## config.mk

```make
export PLATFORM = ihp-sg13g2
export DESIGN_NAME = stream_fork
export DESIGN_NICKNAME = d
export VERILOG_FILES = /design/src/rtl/stream_fork.sv
export SDC_FILE = /design/constraint.sdc
export NUM_CORES = 1
export LEC_CHECK = 0
export ABC_CLOCK_PERIOD_IN_PS = 1500
export BUFFER_PORTS_ARGS = -buffer_cell sg13g2_buf_2
export CORE_MARGIN = 30
export CORE_UTILIZATION = 55
export DETAILED_ROUTE_END_ITERATION = 7
export PLACE_DENSITY_LB_ADDON = 0.05
export SYNTH_ARGS = -nofsm -noshare
export SYNTH_HDL_FRONTEND = slang
export SYNTH_SLANG_ARGS = --single-unit
export TNS_END_PERCENT = 5
```

## constraint.sdc

```tcl
create_clock -name clk -period 1.5 [get_ports clk]
set_input_delay 0 -clock clk [delete_from_list [all_inputs] [get_ports clk]]
set_output_delay 0 -clock clk [all_outputs]
set_load 0.01 [all_outputs]
```

## src/rtl/stream_fork.sv

```systemverilog
// Forks one wide valid/ready stream into OUT_NB independent lanes, each backed by a DEPTH-entry FIFO.
// Latency: a word accepted at edge N is visible on every lane after edge N; in_rdy is registered.
// Backpressure: input accepted only when every lane has room; optional skew check under STREAM_FORK_SKEW_CHECK_EN.
module stream_fork #(
    parameter int WIDTH    = 32,
    parameter int OUT_NB   = 4,
    parameter int DEPTH    = 4,
    parameter int MAX_SKEW = 4
) (
    input  logic                             clk,
    input  logic                             s_rst_n,
    input  logic [OUT_NB*WIDTH-1:0]          in_data,
    input  logic                             in_vld,
    output logic                             in_rdy,
    output logic [OUT_NB-1:0][WIDTH-1:0]     out_data,
    output logic [OUT_NB-1:0]                out_vld,
    input  logic [OUT_NB-1:0]                out_rdy,
    output logic                             error_skew
);

    localparam int CW = $clog2(DEPTH + 1);
    localparam int PW = (DEPTH > 1) ? $clog2(DEPTH) : 1;

    if (MAX_SKEW < 0 || MAX_SKEW > DEPTH) begin : g_bad_max_skew
        $error("stream_fork: MAX_SKEW must lie in 0..DEPTH");
    end

    logic                         push;
    logic [OUT_NB-1:0]            pop;
    logic [OUT_NB-1:0]            lane_ok;
    logic [OUT_NB-1:0][CW-1:0]    cnt_all;

    assign push = in_vld & in_rdy;
    assign pop  = out_vld & out_rdy;

    for (genvar i = 0; i < OUT_NB; i++) begin : g_lane
        logic [WIDTH-1:0] mem [DEPTH];
        logic [PW-1:0]    rd_ptr;
        logic [PW-1:0]    wr_ptr;
        logic [CW-1:0]    cnt;
        logic [CW-1:0]    cnt_nxt;

        always_ff @(posedge clk) begin
            if (push) begin
                mem[wr_ptr] <= in_data[i*WIDTH +: WIDTH];
            end
        end

        always_ff @(posedge clk) begin
            if (!s_rst_n) begin
                rd_ptr <= '0;
                wr_ptr <= '0;
                cnt    <= '0;
            end else begin
                if (push) begin
                    wr_ptr <= (wr_ptr == PW'(DEPTH - 1)) ? '0 : wr_ptr + PW'(1);
                end
                if (pop[i]) begin
                    rd_ptr <= (rd_ptr == PW'(DEPTH - 1)) ? '0 : rd_ptr + PW'(1);
                end
                cnt <= cnt_nxt;
            end
        end

        // in_rdy only admits a push when every lane has room, so cnt never exceeds DEPTH
        assign cnt_nxt     = cnt + CW'(push) - CW'(pop[i]);
        assign lane_ok[i]  = cnt_nxt < CW'(DEPTH);
        assign out_vld[i]  = cnt != '0;
        assign out_data[i] = mem[rd_ptr];
        assign cnt_all[i]  = cnt;
    end

    always_ff @(posedge clk) begin
        if (!s_rst_n) begin
            in_rdy <= 1'b0;
        end else begin
            in_rdy <= &lane_ok;
        end
    end

`ifdef STREAM_FORK_SKEW_CHECK_EN
    logic [CW-1:0] cnt_max;
    logic [CW-1:0] cnt_min;

    always_comb begin
        cnt_max = cnt_all[0];
        cnt_min = cnt_all[0];
        for (int i = 1; i < OUT_NB; i++) begin
            if (cnt_all[i] > cnt_max) cnt_max = cnt_all[i];
            if (cnt_all[i] < cnt_min) cnt_min = cnt_all[i];
        end
    end

    always_ff @(posedge clk) begin
        if (!s_rst_n) begin
            error_skew <= 1'b0;
        end else if ((cnt_max - cnt_min) > CW'(MAX_SKEW)) begin
            error_skew <= 1'b1;
        end
    end
`else
    logic unused_cnt;
    assign unused_cnt = ^cnt_all;
    assign error_skew = 1'b0;
`endif

endmodule

```

## ihp-sg13g2_excerpts/config.mk

```make
# Some lines of ihp-sg13g2/config.mk
# A value set with ?= is a default, which the design's own settings replace.
export DONT_USE_CELLS += \
sg13g2_lgcp_1 \
sg13g2_sighold \
sg13g2_slgcp_1 \
sg13g2_dfrbp_2
export IO_PLACER_V ?= Metal2
export IO_PLACER_H ?= Metal3
export MIN_ROUTING_LAYER    ?= Metal2
export MAX_ROUTING_LAYER    ?= Metal5
```

## ihp-sg13g2_excerpts/tech.lef

```lef
# Some lines of ihp-sg13g2/lef/sg13g2_tech.lef
LAYER Metal1
  TYPE ROUTING ;
  DIRECTION HORIZONTAL ;
  PITCH 0.42 ;
  WIDTH 0.16 ;
END Metal1
LAYER Metal2
  TYPE ROUTING ;
  DIRECTION VERTICAL ;
  PITCH 0.48 ;
  WIDTH 0.20 ;
END Metal2
LAYER Metal3
  TYPE ROUTING ;
  DIRECTION HORIZONTAL ;
  PITCH 0.42 ;
  WIDTH 0.20 ;
END Metal3
LAYER Metal4
  TYPE ROUTING ;
  DIRECTION VERTICAL ;
  PITCH 0.48 ;
  WIDTH 0.20 ;
END Metal4
LAYER Metal5
  TYPE ROUTING ;
  DIRECTION HORIZONTAL ;
  PITCH 0.42 ;
  WIDTH 0.20 ;
END Metal5
# Some lines of ihp-sg13g2/lef/sg13g2_stdcell.lef
SITE CoreSite
  CLASS CORE ;
  SIZE 0.48 BY 3.78 ;
END CoreSite
```

## ihp-sg13g2_excerpts/setRC.tcl

```tcl
# Some lines of ihp-sg13g2/setRC.tcl
# kohm/um and pF/um, for estimates until the routed wires are extracted.
set_layer_rc -layer Metal2 -resistance 2.53519E-03 -capacitance 1.69121E-04
set_layer_rc -layer Metal3 -resistance 1.54329E-03 -capacitance 1.82832E-04
set_layer_rc -layer Metal4 -resistance 6.31424E-04 -capacitance 1.66454E-04
set_layer_rc -layer Metal5 -resistance 6.84051E-04 -capacitance 8.57431E-05
set_wire_rc -signal -resistance 2.07259E-03 -capacitance 1.73072E-04
set_wire_rc -clock -resistance 2.48603E-03 -capacitance 1.44812E-04
```

## ihp-sg13g2_excerpts/cells.lib

```liberty
/* An excerpt, not the whole library; the values are those that the flow read. Cells: for some kinds
   of gate, the type with the most instances after synthesis of the first run. Some cells of the
   worst setup path after layout of the first run are included. Some of that path's arcs have their
   delay table, with only the index points near the path's slews and loads. Where several tables fit
   an arc's edges, the slowest sets its delay; tables that set no delay on this path are left out.
   Further tables are examples, with their first few index points only. Everything else is left out.
   */
/* ihp-sg13g2/lib/sg13g2_stdcell_typ_1p20V_25C.lib */
library (sg13g2_stdcell_typ_1p20V_25C) {
  delay_model : table_lookup;
  capacitive_load_unit (1,pf);
  leakage_power_unit : "1pW";
  time_unit : "1ns";
  voltage_unit : "1V";
  nom_temperature : 25;
  nom_voltage : 1.2;
  operating_conditions (sg13g2_stdcell_typ_1p20V_25C) {
    process : 1;
    temperature : 25;
    voltage : 1.2;
  }
  lu_table_template (TIMING_DELAY_7x7ds1) {
    variable_1 : input_net_transition;
    variable_2 : total_output_net_capacitance;
  }
  power_lut_template (passive_POWER_7x1ds1) {
    variable_1 : input_transition_time;
  }
  cell (sg13g2_buf_2) {
    area : 9.072;
    pin (X) {
      direction : "output";
      function : "A";
      timing () {
        related_pin : "A";
        timing_sense : positive_unate;
        timing_type : combinational;
        cell_rise (TIMING_DELAY_7x7ds1) {
          index_1 ("0.174, 0.3294");
          index_2 ("0.0468, 0.078, 0.1296");
          values ( \
            "0.190429, 0.234213, 0.306203", \
            "0.229717, 0.272788, 0.344359" \
          );
        }
        cell_fall (TIMING_DELAY_7x7ds1) {
          index_1 ("0.0186, 0.0966");
          index_2 ("0.001, 0.0468");
          values ( \
            "0.0610477, 0.122568", \
            "0.0973287, 0.160149" \
          );
        }
      }
    }
    pin (A) {
      direction : "input";
      capacitance : 0.00261926;
      rise_capacitance : 0.002663;
      fall_capacitance : 0.00257552;
    }
  }
  cell (sg13g2_buf_8) {
    area : 23.5872;
    cell_leakage_power : 692.69;
    pin (X) {
      direction : "output";
      function : "A";
    }
    pin (A) {
      direction : "input";
      capacitance : 0.00856578;
      rise_capacitance : 0.00870885;
      fall_capacitance : 0.00842272;
    }
  }
  cell (sg13g2_dfrbpq_1) {
    area : 48.9888;
    cell_leakage_power : 510.516;
    pin (Q) {
      direction : "output";
      function : "IQ";
      timing () {
        related_pin : "CLK";
        timing_sense : non_unate;
        timing_type : rising_edge;
        cell_rise (TIMING_DELAY_7x7ds1) {
          index_1 ("0.0186, 0.0966");
          index_2 ("0.0648, 0.108");
          values ( \
            "0.336742, 0.456284", \
            "0.374646, 0.494267" \
          );
        }
      }
    }
    pin (CLK) {
      direction : "input";
      capacitance : 0.00276968;
      rise_capacitance : 0.00296935;
      fall_capacitance : 0.00253673;
      internal_power () {
        rise_power (passive_POWER_7x1ds1) {
          index_1 ("0.0186, 0.0966");
          values ( \
            "0.0110468, 0.0106605" \
          );
        }
      }
    }
    pin (D) {
      direction : "input";
      capacitance : 0.00141962;
      rise_capacitance : 0.00140953;
      fall_capacitance : 0.00142972;
    }
    pin (RESET_B) {
      direction : "input";
      capacitance : 0.00508666;
      rise_capacitance : 0.00509659;
      fall_capacitance : 0.00507838;
    }
    ff (IQ,IQN) {
      clear : "RESET_B'";
      clocked_on : "CLK";
      next_state : "D";
    }
  }
  cell (sg13g2_mux2_1) {
    area : 18.144;
    cell_leakage_power : 246.339;
    pin (X) {
      direction : "output";
      function : "(!S*A0)+(S*A1)";
    }
    pin (A0) {
      direction : "input";
      capacitance : 0.00278055;
      rise_capacitance : 0.00282301;
      fall_capacitance : 0.00273808;
    }
    pin (A1) {
      direction : "input";
      capacitance : 0.00288461;
      rise_capacitance : 0.0029269;
      fall_capacitance : 0.00284232;
    }
    pin (S) {
      direction : "input";
      capacitance : 0.00505031;
      rise_capacitance : 0.00509659;
      fall_capacitance : 0.00500403;
    }
  }
  cell (sg13g2_mux4_1) {
    area : 38.1024;
    pin (X) {
      direction : "output";
      function : "(A0*(!S0*!S1))+(A1*(S0*!S1))+(A2*(!S0*S1))+(A3*(S0*S1))";
      timing () {
        related_pin : "S0";
        timing_sense : negative_unate;
        timing_type : combinational;
        when : "(A2 * !A3 * S1)";
        cell_fall (TIMING_DELAY_7x7ds1) {
          index_1 ("0.174, 0.3294, 0.6408");
          index_2 ("0.001, 0.0234");
          values ( \
            "0.259685, 0.3404", \
            "0.296848, 0.377372", \
            "0.352369, 0.433161" \
          );
        }
      }
    }
    pin (A0) {
      direction : "input";
      capacitance : 0.0027824;
      rise_capacitance : 0.00282588;
      fall_capacitance : 0.00273892;
    }
    pin (A1) {
      direction : "input";
      capacitance : 0.00275974;
      rise_capacitance : 0.00280055;
      fall_capacitance : 0.00271894;
    }
    pin (A2) {
      direction : "input";
      capacitance : 0.00278105;
      rise_capacitance : 0.0028228;
      fall_capacitance : 0.0027393;
    }
    pin (A3) {
      direction : "input";
      capacitance : 0.00284281;
      rise_capacitance : 0.00288339;
      fall_capacitance : 0.00280222;
    }
    pin (S0) {
      direction : "input";
      capacitance : 0.00824878;
      rise_capacitance : 0.00983066;
      fall_capacitance : 0.0066669;
    }
    pin (S1) {
      direction : "input";
      capacitance : 0.00501805;
      rise_capacitance : 0.0050733;
      fall_capacitance : 0.0049628;
    }
  }
  cell (sg13g2_nor2_1) {
    area : 7.2576;
    cell_leakage_power : 82.9235;
    pin (Y) {
      direction : "output";
      function : "!(A+B)";
    }
    pin (A) {
      direction : "input";
      capacitance : 0.00304068;
      rise_capacitance : 0.00301218;
      fall_capacitance : 0.00306918;
    }
    pin (B) {
      direction : "input";
      capacitance : 0.00291906;
      rise_capacitance : 0.00299277;
      fall_capacitance : 0.00284534;
    }
  }
}
```

======== After elaboration in Yosys (flattened, before gate mapping) ========
Memory sizes are Yosys's and may differ from the RTL's. A register that Yosys moved wholly into a read port is not among the register bits.
Cells that the tools add are included.
storage, ports and cells
  memories ................................ 4
  flip-flop bits (word level) ............. 29
  RAM bits ................................ 512
  logic and storage cells ................. 70
  output and inout port bits .............. 134
  input bits .............................. 135
memory list
  name           depth  bits a word  rd ports  clocked after Yosys merged registers in  wr ports  line  text
  g_lane[0].mem  4      32           1         1                                        1         37    logic [WIDTH-1:0] mem [DEPTH];
  g_lane[1].mem  4      32           1         1                                        1         37
  g_lane[2].mem  4      32           1         1                                        1         37
  g_lane[3].mem  4      32           1         1                                        1         37
operators by class
  $lt $le $gt $ge ......................... 4
  reductions and logical operators ........ 5
  bitwise gates (word level) .............. 2
  add/sub/neg operators ................... 16
  multiplexer cells ....................... 18
  equality and inequality tests ........... 8
operators by type and width
  operator               count
  $mux W2                16
  $add A2 B1 Y2 const B  8
  $eq A2 B2 Y1 const B   8
  $add A3 B1 Y3          4
  $lt A3 B3 Y1 const B   4
  $reduce_bool A3 Y1     4
  $sub A3 B1 Y3          4
  $and A4 B4 Y4          1
  $reduce_and A4 Y1      1
  $mux W1                2
  $and A1 B1 Y1          1

======== Longest topological paths before layout ========
Gate-level depths: netlist of the first run.
  depth after elaboration ................. 5
  mapped depth ............................ 7
  gate-level depth less buffers ........... 4

======== Least setup slack after synthesis of the first run ========
Ideal clock, no wire load.
  path type ............................... register -> register
  start point ............................. register in_rdy
  end point ............................... memory g_lane[1].mem[1][10]
  data required time ...................... 1.378 ns
  clock period less this slack ............ 0.990 ns
  slack ................................... 0.510 ns
  arrival ................................. 0.868 ns
  setup time .............................. 0.122 ns
  path buffers ............................ 3
  stages on the path, launching flop included .. 8
  path through ............................ dfrbpq_1 -> and2_2 -> buf_16 -> nand2_2 -> nor2_2 -> buf_8 -> buf_8 -> mux2_1
between the ends
  longest elaborated chain between the ends .. 3
ends and longest elaborated chain
  what                           line  text
  start: declaration             14    output logic in_rdy,
  start signal: assignment       77    in_rdy <= &lane_ok;
  $and A1 B1 Y1                  33    assign push = in_vld & in_rdy;
  $mux W1                        44    if (push) begin
  $mux W1 (implied by the code)  45    mem[wr_ptr] <= in_data[i*WIDTH +: WIDTH];
  end: declaration               37
No other way between the ends.

======== Use of the excerpt's cells after synthesis of the first run ========
cells by type
  cell type         count  area (um2)
  dfrbpq_1          549    26894.9
  mux2_1            517    9380.4
  mux4_1            128    4877.1
  buf_8             57     1344.5
  buf_2             37     335.7
  nor2_1            26     188.7
  other types (29)  156    1700.1
  all cells         1470   44721.3

======== Slew, load and delay along the final worst setup path of the first run ========
Extracted parasitics: loads include the wires, and delays are computed at the effective capacitance, not at the whole load.
launch
  path type ............................... register -> output
  clock arrival at the launching flip-flop .. 0.3186 ns
arc by arc
  cell type  timing arc  transitions   input wire delay (ns)  input slew (ns)  load (pF)  arc delay (ns)
  dfrbpq_1   CLK -> Q    rise -> rise  0.0000                 0.0235           0.0694     0.3510
  buf_2      A -> X      rise -> rise  0.0014                 0.2842           0.0944     0.2821
  mux4_1     S0 -> X     rise -> fall  0.0041                 0.1979           0.0145     0.3139
  buf_2      A -> X      fall -> fall  0.0003                 0.0756           0.0199     0.1130
at the end point
  arrival ................................. 1.3850 ns
  data required time ...................... 1.5000 ns
  slack ................................... 0.1150 ns

==> results of run 1 <==
## where the power goes
group / internal (uW) / switching [uW] / total (uW)
clock: 9420 / 4400 / 13800
sequential: 25300 / 1420 / 26800
combinational: 3830 / 2060 / 5890
## state kept, by name, summed over array words and instances, names as in the netlist, named ones only
name,count
g_lane.mem,512
g_lane.cnt,12
g_lane.rd_ptr,8
g_lane.wr_ptr,8
in_rdy,1
## worst paths after layout
check | startpoint | end | slack (ns) | depth (start not counted)
worst max-delay path | flip-flop | out_data[3] | 0.12 | 3
worst min-delay path | in_data[111] | g_lane[3].mem[0][15] | 0.26 | 3
worst min register to register | g_lane[0].mem[3][18] | g_lane[0].mem[3][18] | 0.31 | 1
worst max register to register | in_rdy | g_lane[0].mem[1][14] | 0.12 | 6
## cells by family after synthesis
family	share of synthesized area
AO/OA/AOI/OAI	0.00491
XOR/XNOR	0.00519
buffers and inverters	0.0479
flip-flops	0.601
multiplexers	0.319
other	0.000325
AND/OR/NAND/NOR	0.0215
## metrics by stage
step,cells,setup TNS (ns),setup WS [ns],power [uW]
3_3_place_gp,2298,0,0.105,32400
3_5_place_dp,2298,0,0.0902,32600
6_report,2533,0,0.115,46500
5_1_grt,2533,-0.0672,-0.0236,48000
2_1_floorplan,2018,0,0.510,30500
4_1_cts,2530,0,0.0213,46800
## worst max-delay path: cells and delay by family, from the launching register on
kind | cells | cell delay (ns)
flip-flops | 1 | 0.35
buffers and inverters | 2 | 0.39
multiplexers | 1 | 0.31
## final cells by class
cell class              instances  area, sq um
inverters                       9         50.8
fillers                      3214        23600
multi-input cells             783        15700
clock buffers                  98         4420
flip-flops and latches        549        26900
tie cells                     550         3990
repair buffers                544         6070
## metal layers
layer | up-vias | wire (um)
Metal1 | 7566 | -
Metal2 | 6291 | 41400
Metal3 | 101 | 35100
Metal4 | 0 | 974
Metal5 | - | 0
## cells in the mapped netlist (all sizes together)
cell type | n | area, sq um
a21o | 3 | 38.1
a21oi | 5 | 45.4
a221oi | 5 | 72.6
and2 | 6 | 56.2
and3 | 1 | 12.7
buf | 127 | 2090
dfrbpq | 549 | 26900
inv | 9 | 50.8
mux2 | 517 | 9380
mux4 | 128 | 4880
nand2 | 12 | 105
nand2b | 8 | 72.6
nand3 | 15 | 136
nand3b | 3 | 38.1
nand4 | 4 | 43.5
nor2 | 31 | 243
nor2b | 4 | 36.3
nor3 | 10 | 127
nor4 | 2 | 21.8
o21ai | 7 | 63.5
or2 | 2 | 18.1
or3 | 4 | 50.8
tiehi | 1 | 7.26
tielo | 1 | 7.26
xnor2 | 8 | 116
xor2 | 8 | 116
## timing repair
action / in CTS / in global routing
setup endpoints to repair: 3 / 31
resized for setup: 1 / 1
setup buffers: 0 / 3
pin swaps: 0 / 1
hold buffers: 134 / 0
hold endpoints to repair: 535 / 0
==> results summary, run 1 <==
The run finished, with violations left. The final reports fail on max-fanout violations. CTS placed an instance of sg13g2_buf_16 at the clock tree root. The layout net count is 2,658.

The post-route cell area came out at 57,100 sq um. The required time reported for the critical path endpoint is 1.50 ns. Entering global routing, the biggest net connects 17 pins. The standard-cell row count came out at 75. The total area inside the core boundary comes to 80,700 sq um. For this run, global-route usage on Metal4 was measured as 0.00154. The tightest slew margin relative to the limit came out at 0.846. The via count of the first global-routing pass was 15,964. The max-fanout violation count was 1. The signal on the critical path passes through buf_2 -> mux4_1 -> buf_2.

The final hold violation count is 0. The number of nets with antenna violations after detailed routing came out at 0. The total clock sinks came out at 549. The average cell area after synthesis came out at 30.4 sq um.

For the pin with the worst max-slew slack, the measured transition is 0.385 ns. The sum of overflow across all layers after global routing came out at 0. The number of antenna violations at the first check in global routing was 0. The number of violations reported at the end of detailed-routing iteration 0 came out at 509. The die is 345 um tall.

The clock latency of the later-clocked register in the worst-skew pair came out at 0.32 ns. The antenna cell count is 0. The post-synthesis to final-layout area growth is 27.7%. STA classifies the critical path endpoint as an output port. The die covers 119,000 sq um. The largest incremental delay on the critical path came out at 0.35 ns.

The launching element type of the critical path is a flip-flop. In the global route stage, overall resource usage came out at 0.0842. Leaving out fill and tap cells, the most frequent cells in the layout are 549 x sg13g2_tiehi, 548 x sg13g2_dfrbpq_1, 517 x sg13g2_mux2_1. The final core utilization is 0.708. After synthesis the netlist holds a flip-flop and latch count of 549. The final critical-path share of the clock period came out at 0.923. After clock tree synthesis, the clock-pin slew on the worst setup and hold paths is 0.02 ns.

The arrival time at the worst endpoint came out at 1.38 ns. The share of the Yosys chip area taken by registers is 0.601. The count of cell types in the netlist came out at 35. The power density over the cells came out at 814 nW/um^2. The worst setup skew after layout is 0.00732 ns. Using the TritonRoute via totals, the vias-per-cell ratio works out to 5.51. The floorplan step set the die width to 345 um. Buffers placed on the I/O ports in this run total 267.

The routed design has 77.5 mm of wire. The count of inserted tapcells came out at 0. The critical path class is flip-flop to output port.

The number of instances in the synthesized netlist came out at 1,470. The Metal2 usage in global routing came out at 0.202. The max-slew violation total from the final report came to 0.

The via count came out at 13,958. The ratio of cells with drive above 1 in the final layout is 0.177. The routed design could run at a clock period as short as 1.38 ns.

The clock buffer count from CTS came out at 86. For this run, the number of Yosys warnings is 1. The library cell contributing the largest single delay on the critical path is sg13g2_dfrbpq_1. The cell seen most often among critical-path stages is sg13g2_buf_2. The post-detailed-route DRC marker count came out at 0. Leaving out fill and tap cells, the most frequent cell in the layout is sg13g2_tiehi. Along the worst path, the maximum fanout reaches 8. The count of pins on the block boundary is 269.

The final routed wire length divided by cell count came out at 30.6 um. The final setup violation count is 0. IR analysis of the VDD net gives a maximum drop of 8040 uV. Timing would allow up to 722 MHz. The number of maximum-capacitance constraint violations came out at 0. The minimum hold slack came out at 0.256 ns. The most used routing layer is Metal2. For this configuration, the core starts out at a cell density of 0.554. The first-pass GRT wire length is 117 mm.

The leakage power total is 1.97 uW. The first TritonRoute pass finished after 5 iterations. The instance area after placement came out at 50,500 sq um. The total standard cell area after synthesis is 44,700 sq um. The H-tree was split into 4 levels.

The worst min-delay path category is primary input to flip-flop. The number of buffers on the longest clock path is 3. The half-perimeter wire length after placement came out at 58.5 mm. Setup repair after global routing could not meet its margin everywhere.

At the end of routability-driven placement, the weighted congestion stood at 0.546. The global-route Metal3 utilization came out at 0.139. The CTS tree is built.
Power figures use the tool's default switching activity.
==> run 2, diff against run 1 <==
- RECOVER_POWER: not set -> 50
==> results summary, run 2 (synthesis results as in run 1) <==
In the global route stage, Metal4 resource usage came out at 0.00154. The tightest slew margin relative to the limit came out at 0.846. The max-slew violation total from the final report is 0. The number of antenna violations at the first check in global routing is 0. The largest registers in the layout are g_lane.mem x512, g_lane.cnt x12. The clock buffer count from CTS came out at 86.

Setup repair after global routing could not meet its margin everywhere. The width of the die is 345 um. The reg2reg setup slack is 0.09 ns. The end of the worst register-to-register path is g_lane[1].mem[1][21]. The via count came out at 13,975. The wire length after detailed routing came out at 77.5 mm. The multi-input combinational cell area is 15,600 sq um.

The critical path starts at in_rdy. STA classifies the critical path endpoint as a flip-flop. At the pin with the least slew margin, the transition time is 0.385 ns. The number of buffers on the longest clock path is 3. The overall die height came out at 345 um. The first-pass GRT wire length came out at 117 mm. The setup slack after placement is 0.0902 ns. Entering global routing, the biggest net connects 17 pins. The largest fanout on the critical path is 8. The via count of the first global-routing pass is 15,964. The checks that failed: max-fanout violations. The via-per-instance ratio is 5.52. The number of maximum-capacitance constraint violations is 0. The floorplan step defined a core boundary enclosing 80,700 sq um. The count of nets left with antenna violations once routing finished came out at 0.

The clock latency of the later-clocked register in the worst-skew pair came out at 0.32 ns. The power density over the cells is 816 nW/um^2. Of the available clock period, the critical path in the final layout requires 0.940. The clock-pin slew of the registers on the worst-case setup and hold paths is 0.02 ns. The half-perimeter wire length after placement is 58.5 mm. The arrival time at the worst endpoint is 1.61 ns. Across all setup checks in the final design, the least slack found is 0.0895 ns.

The max-fanout violation count came out at 1. The run finished, with violations left. Following the worst setup path forward leads to its endpoint at g_lane[1].mem[1][21]. The Metal2 usage in global routing is 0.202. In this run, the number of DRC markers left after iteration 0 of detailed routing was 517. g_lane.mem holds more flip-flops than any other register. The sum of overflow across all layers after global routing came out at 0. The minimum period implied by the final worst setup slack came out at 1.41 ns. The combined global-route utilization of all metal layers is 0.0842. The instance area after placement is 50,500 sq um. The die covers 119,000 sq um.

Setup total negative slack on the finished layout was measured at 0 ns. Once layout is complete, the cells apart from fillers number 2,533. Clock tree synthesis found a total of 549 sinks. The worst-case reg-to-reg path depth came out at 7. The worst min-delay path category is primary input to flip-flop.

After global routing, the most crowded layer is Metal2. The maximum vdd ir drop came out at 8060 uV. The ratio of cells with drive above 1 in the final layout is 0.154. The flip-flop count of the largest register after layout came out at 512. The post-detailed-route DRC marker count is 0. The standard-cell row count is 75.

In the layout the commonest cells are 549 x sg13g2_dfrbpq_1, 549 x sg13g2_tiehi, 517 x sg13g2_mux2_1. Overall power consumption after layout is estimated at 46,400 uW. Fill cells in the final layout number 3,240. The antenna cell count is 0. The final routed wire length divided by cell count is 30.6 um.

The launching element type of the critical path is a flip-flop. The setup path with the least slack is of type flip-flop to flip-flop. The upper clock frequency limit came out at 709 MHz. For this run, the post-layout net count is 2,658. The final hold violation count came to 0. 269 I/O pins were placed. The routability-driven placement congestion ratio came out at 0.546.

The post-route cell area came out at 56,900 sq um. Counting tap cells, the placed design contains a total of 2,298 instances. The initial core utilization is 0.554. The post-synthesis to final-layout area growth came out at 27.2%. The worst setup skew after layout is 0.00764 ns. The total iterations of the first detailed-routing run is 4.

The required time reported for the critical path endpoint came out at 1.70 ns. The final setup violation count came out at 0. TritonCTS built the clock tree. The area of all sequential standard cells is 26,900 sq um. The global-route Metal3 utilization came out at 0.139. The count of inserted tapcells came out at 0.

The clock root buffer is sg13g2_buf_16. The H-tree depth reported by CTS is 4. The leakage power total is 1.97 uW. The startpoint of the lowest-slack register-to-register path is in_rdy.

Buffers placed on the I/O ports in this run total 267.
## run 2: cell types whose count changed in the layout (fill, tap and decap cells not counted), moves of 2 or more
cell	change
sg13g2_buf_1	+49
sg13g2_buf_2	-40
sg13g2_buf_8	-6
sg13g2_buf_4	-3
sg13g2_nand2_1	+3
sg13g2_nand2_2	-3
sg13g2_nor2_1	+2
sg13g2_nor2_2	-2
sg13g2_nor3_1	+2
sg13g2_nor3_2	-2
## run 2: timing repair
| action | CTS | global route |
|---|---|---|
| resized for setup | 1 | 1 |
| pin swaps | 0 | 1 |
| hold buffers | 134 | 0 |
| hold endpoints to repair | 535 | 0 |
| setup buffers | 0 | 3 |
| endpoints found under the setup margin | 3 | 31 |
## run 2: how the worst min path moves through the flow
stage	start	to	depth (start not counted)
5_1_grt	in_data[102]	g_lane[3].mem[2][6]	3
2_1_floorplan	in_data[0]	g_lane[0].mem[1][0]	1
4_1_cts	in_data[102]	g_lane[3].mem[2][6]	3
3_3_place_gp	s_rst_n	g_lane[3].cnt[2]	2
3_5_place_dp	s_rst_n	g_lane[3].cnt[2]	2
6_report	in_data[111]	g_lane[3].mem[0][15]	3
## run 2: layout make-up
type	count	area share
multi-input cells	783	0.275
clock buffers	98	0.0778
repair buffers	544	0.103
tie cells	550	0.0702
flip-flops and latches	549	0.473
inverters	9	0.000861
## run 2: per-layer routing
layer   up-vias  share of wire  wire length [um]
Metal3      109           0.45             35100
Metal4        0          0.012               930
Metal5        -              0                 0
Metal1     7568              -                 -
Metal2     6298           0.53             41400
## run 2: worst max-delay path, stage by stage, from the launching register on
cell,delay (ns)
sg13g2_dfrbpq_1,0.20
sg13g2_and2_2,0.18
sg13g2_buf_4,0.15
sg13g2_nand2_1,0.09
sg13g2_nor2_1,0.11
sg13g2_buf_8,0.12
sg13g2_buf_1,0.23
sg13g2_mux2_1,0.22
## run 2: where the power goes
part,total (uW),switching (uW),internal (uW)
Sequential,26800,1420,25300
Combinational,5820,2050,3770
Clock,13800,4410,9420
Total,46400,7870,38500
## run 2: per-stage QoR
step / utilization / hold slack [ns]
global placement: 0.625 / 0.212
detailed placement: 0.625 / 0.209
finish: 0.705 / 0.257
CTS: 0.707 / 0.192
floorplan: - / 0.129
global route: 0.705 / 0.208
==> run 3, diff against run 2 <==
- CORE_MARGIN: 30 -> 35
==> results summary, run 3 (synthesis results as in run 1) <==
The flow ran to the end, but the final reports show violations. The final reports fail on max-fanout violations. The final setup violation count is 0. The half-perimeter wire length after placement is 60.6 mm. The largest registers in the layout are g_lane.mem x512, g_lane.cnt x12. The H-tree depth reported by CTS is 4. More flip-flops sit in one register than any other, and that register is g_lane.mem. For this run, the detailed router's first-pass iteration total came to 4.

The upper clock frequency limit is 718 MHz. The share of total power dissipated in the clock network is 0.298. For this configuration, the core starts out at a cell density of 0.562. Walking the worst path, the cells encountered are and2_2 -> buf_1 -> o21ai_1 -> a221oi_1 -> and2_1 -> dlygate4sd3_1. The worst setup path is launched from a flip-flop. The number of antenna violations at the first check in global routing came out at 0. After global routing the overflow that remains totals 0. The flip-flop count of the largest register after layout came out at 512. The largest incremental delay on the critical path came out at 0.36 ns. On the critical path the largest part of the delay comes from buffers and inverters. For this run, design rule violations remaining after detail routing come to 0. The via-per-instance ratio is 5.49. The standard-cell row count is 74.

The clock buffer count from CTS came out at 86. The reg2reg setup slack is 0.11 ns. The number of maximum-capacitance constraint violations came out at 0. The worst setup path is captured at a flip-flop. The largest fanout on the critical path is 5. The max-slew violation total from the final report came to 0. In the layout the commonest cells are 549 x sg13g2_dfrbpq_1, 549 x sg13g2_tiehi, 517 x sg13g2_mux2_1. The worst hold path terminates at g_lane[3].mem[0][8]. The final hold violation count came to 0. The floorplan step defined a die boundary enclosing 126,000 sq um.

The buffering stage count on the worst path with inverters included is 2. The maximum vdd ir drop is 11,500 uV. The logic gate share of total power came out at 0.127. Summed over all cells, the static leakage comes to 1.91 uW. The slew at the pin closest to its max-slew limit came out at 0.305 ns.

At the end of the flow, the number of nets in the layout was 2,669. The routability-driven placement congestion ratio is 0.530. The startpoint of the lowest-slack register-to-register path is in_rdy. The register share of total power came out at 0.575.

The worst hold path belongs to the class primary input to flip-flop. The die is 355 um tall. Port buffering added 267 buffers.

The post-synthesis to final-layout area growth came out at 27.2%. The count of inserted tapcells came out at 0. Of the total power, the share spent switching nets is 0.171.

The worst register-to-register path ends at g_lane[1].cnt[2]. In this run the standard cell core region covers 79,600 sq um. The longest clock path from root to sink contains 3 buffers. In the final timing run, aggregate negative setup slack is 0 ns. On the final layout, the worst hold slack is 0.253 ns. The total clock sinks came out at 549. The antenna cell count is 0. The first-pass GRT wire length is 121 mm.

Power comes to 46,500 uW. The wire length after detailed routing came out at 80.3 mm. Setup repair after global routing could not meet its margin everywhere. The worst hold path was traced through 3 stages. The power density over the cells is 817 nW/um^2. The critical path in this run is classified as flip-flop to flip-flop. The via count came out at 13,970.

The combined global-route utilization of all metal layers is 0.0812. Internal power comes to 38,500 uW. The clock root buffer is sg13g2_buf_16. For this design the total switching power over the nets is 7970 uW.

The worst-case reg-to-reg path depth is 6. The tightest slew margin relative to the limit is 0.878. The arrival time at the worst endpoint is 1.60 ns. The via count of the first global-routing pass is 16,393. The worst setup skew after layout is 0.00884 ns.

The count of pins on the block boundary is 269. The detailed router finished its first iteration with 460 violations. The required time reported for the critical path endpoint came out at 1.71 ns. In this run the most critical hold path is launched from in_data[104].

The clock latency of the later-clocked register in the worst-skew pair came out at 0.32 ns. The count of nets left with antenna violations once routing finished came out at 0. In the finished design, the share of the clock period the worst path needs comes to 0.928. The ratio of cells with drive above 1 in the final layout came out at 0.159. TritonCTS built the clock tree.

The floorplan step set the die width to 355 um. The clock-pin slew of the registers on the worst-case setup and hold paths is 0.03 ns. The library cell contributing the largest single delay on the critical path is sg13g2_dlygate4sd3_1. Entering global routing, the biggest net connects 17 pins. After layout, the minimum clock period comes to 1.39 ns. The max-fanout violation count is 1.

After detailed routing, the average wire length per cell comes to 31.6 um.
==> run 3: worst max-delay path by stage <==
| stage | startpoint | slack (ns) | to | cells past startpoint |
|---|---|---|---|---|
| after floorplan | in_rdy | 0.51 | g_lane[1].mem[1][10] | 7 |
| after global placement | in_rdy | 0.14 | g_lane[1].mem[1][28] | 6 |
| after detailed placement | in_rdy | 0.12 | g_lane[1].mem[1][28] | 6 |
| after CTS | flip-flop | 0.01 | out_data[20] | 3 |
| after global routing | flip-flop | -0.009 | out_data[45] | 4 |
| final | in_rdy | 0.11 | g_lane[1].cnt[2] | 6 |
==> run 3: final cells by class <==
cell class,count,area [sq um]
Inverter,9,49.0
Multi-Input combinational cell,783,15600
Clock buffer,98,4420
Fill cell,3119,22700
Timing Repair Buffer,555,5910
Tie cell,550,3990
Sequential cell,549,26900
==> run 3: through the flow <==
step	setup WS (ns)	utilization	cells	cell area, sq um
floorplan	0.510	-	2018	48700
global placement	0.144	0.633	2311	50400
detailed placement	0.122	0.633	2311	50400
CTS	0.0104	0.717	2544	57100
global route	-0.00876	0.715	2544	56900
finish	0.108	0.715	2544	56900
==> run 3: tightest hold or removal path: stages <==
cell                  delay (ns)
sg13g2_dlygate4sd3_1        0.34
sg13g2_buf_2                0.09
sg13g2_mux2_1               0.09
==> run 3: repair_timing <==
| action | in CTS | in global routing |
|---|---|---|
| setup buffers | 0 | 0 |
| cloned | 0 | 0 |
| hold buffers | 135 | 0 |
| pin swaps | 0 | 0 |
| gates resized for setup | 2 | 3 |
| setup endpoints to repair | 3 | 12 |
| hold endpoints to repair | 540 | 0 |
==> run 3: layer usage <==
metal   up-vias  global-route usage  wire (um)
Metal4        0                   0        232
Metal1     7575                   -          -
Metal2     6343               0.174      39200
Metal5        -                   0          0
Metal3       52               0.152      40900
==> run 3: power groups by stage <==
stage | logic, uW | clock network (uW) | registers (uW)
after CTS | 6030 | 14000 | 26800
after detailed placement | 5720 | 0 | 26900
after global routing | 6420 | 14500 | 27100
after floorplan | 4200 | 0 | 26300
final | 5900 | 13900 | 26700
after global placement | 5630 | 0 | 26800
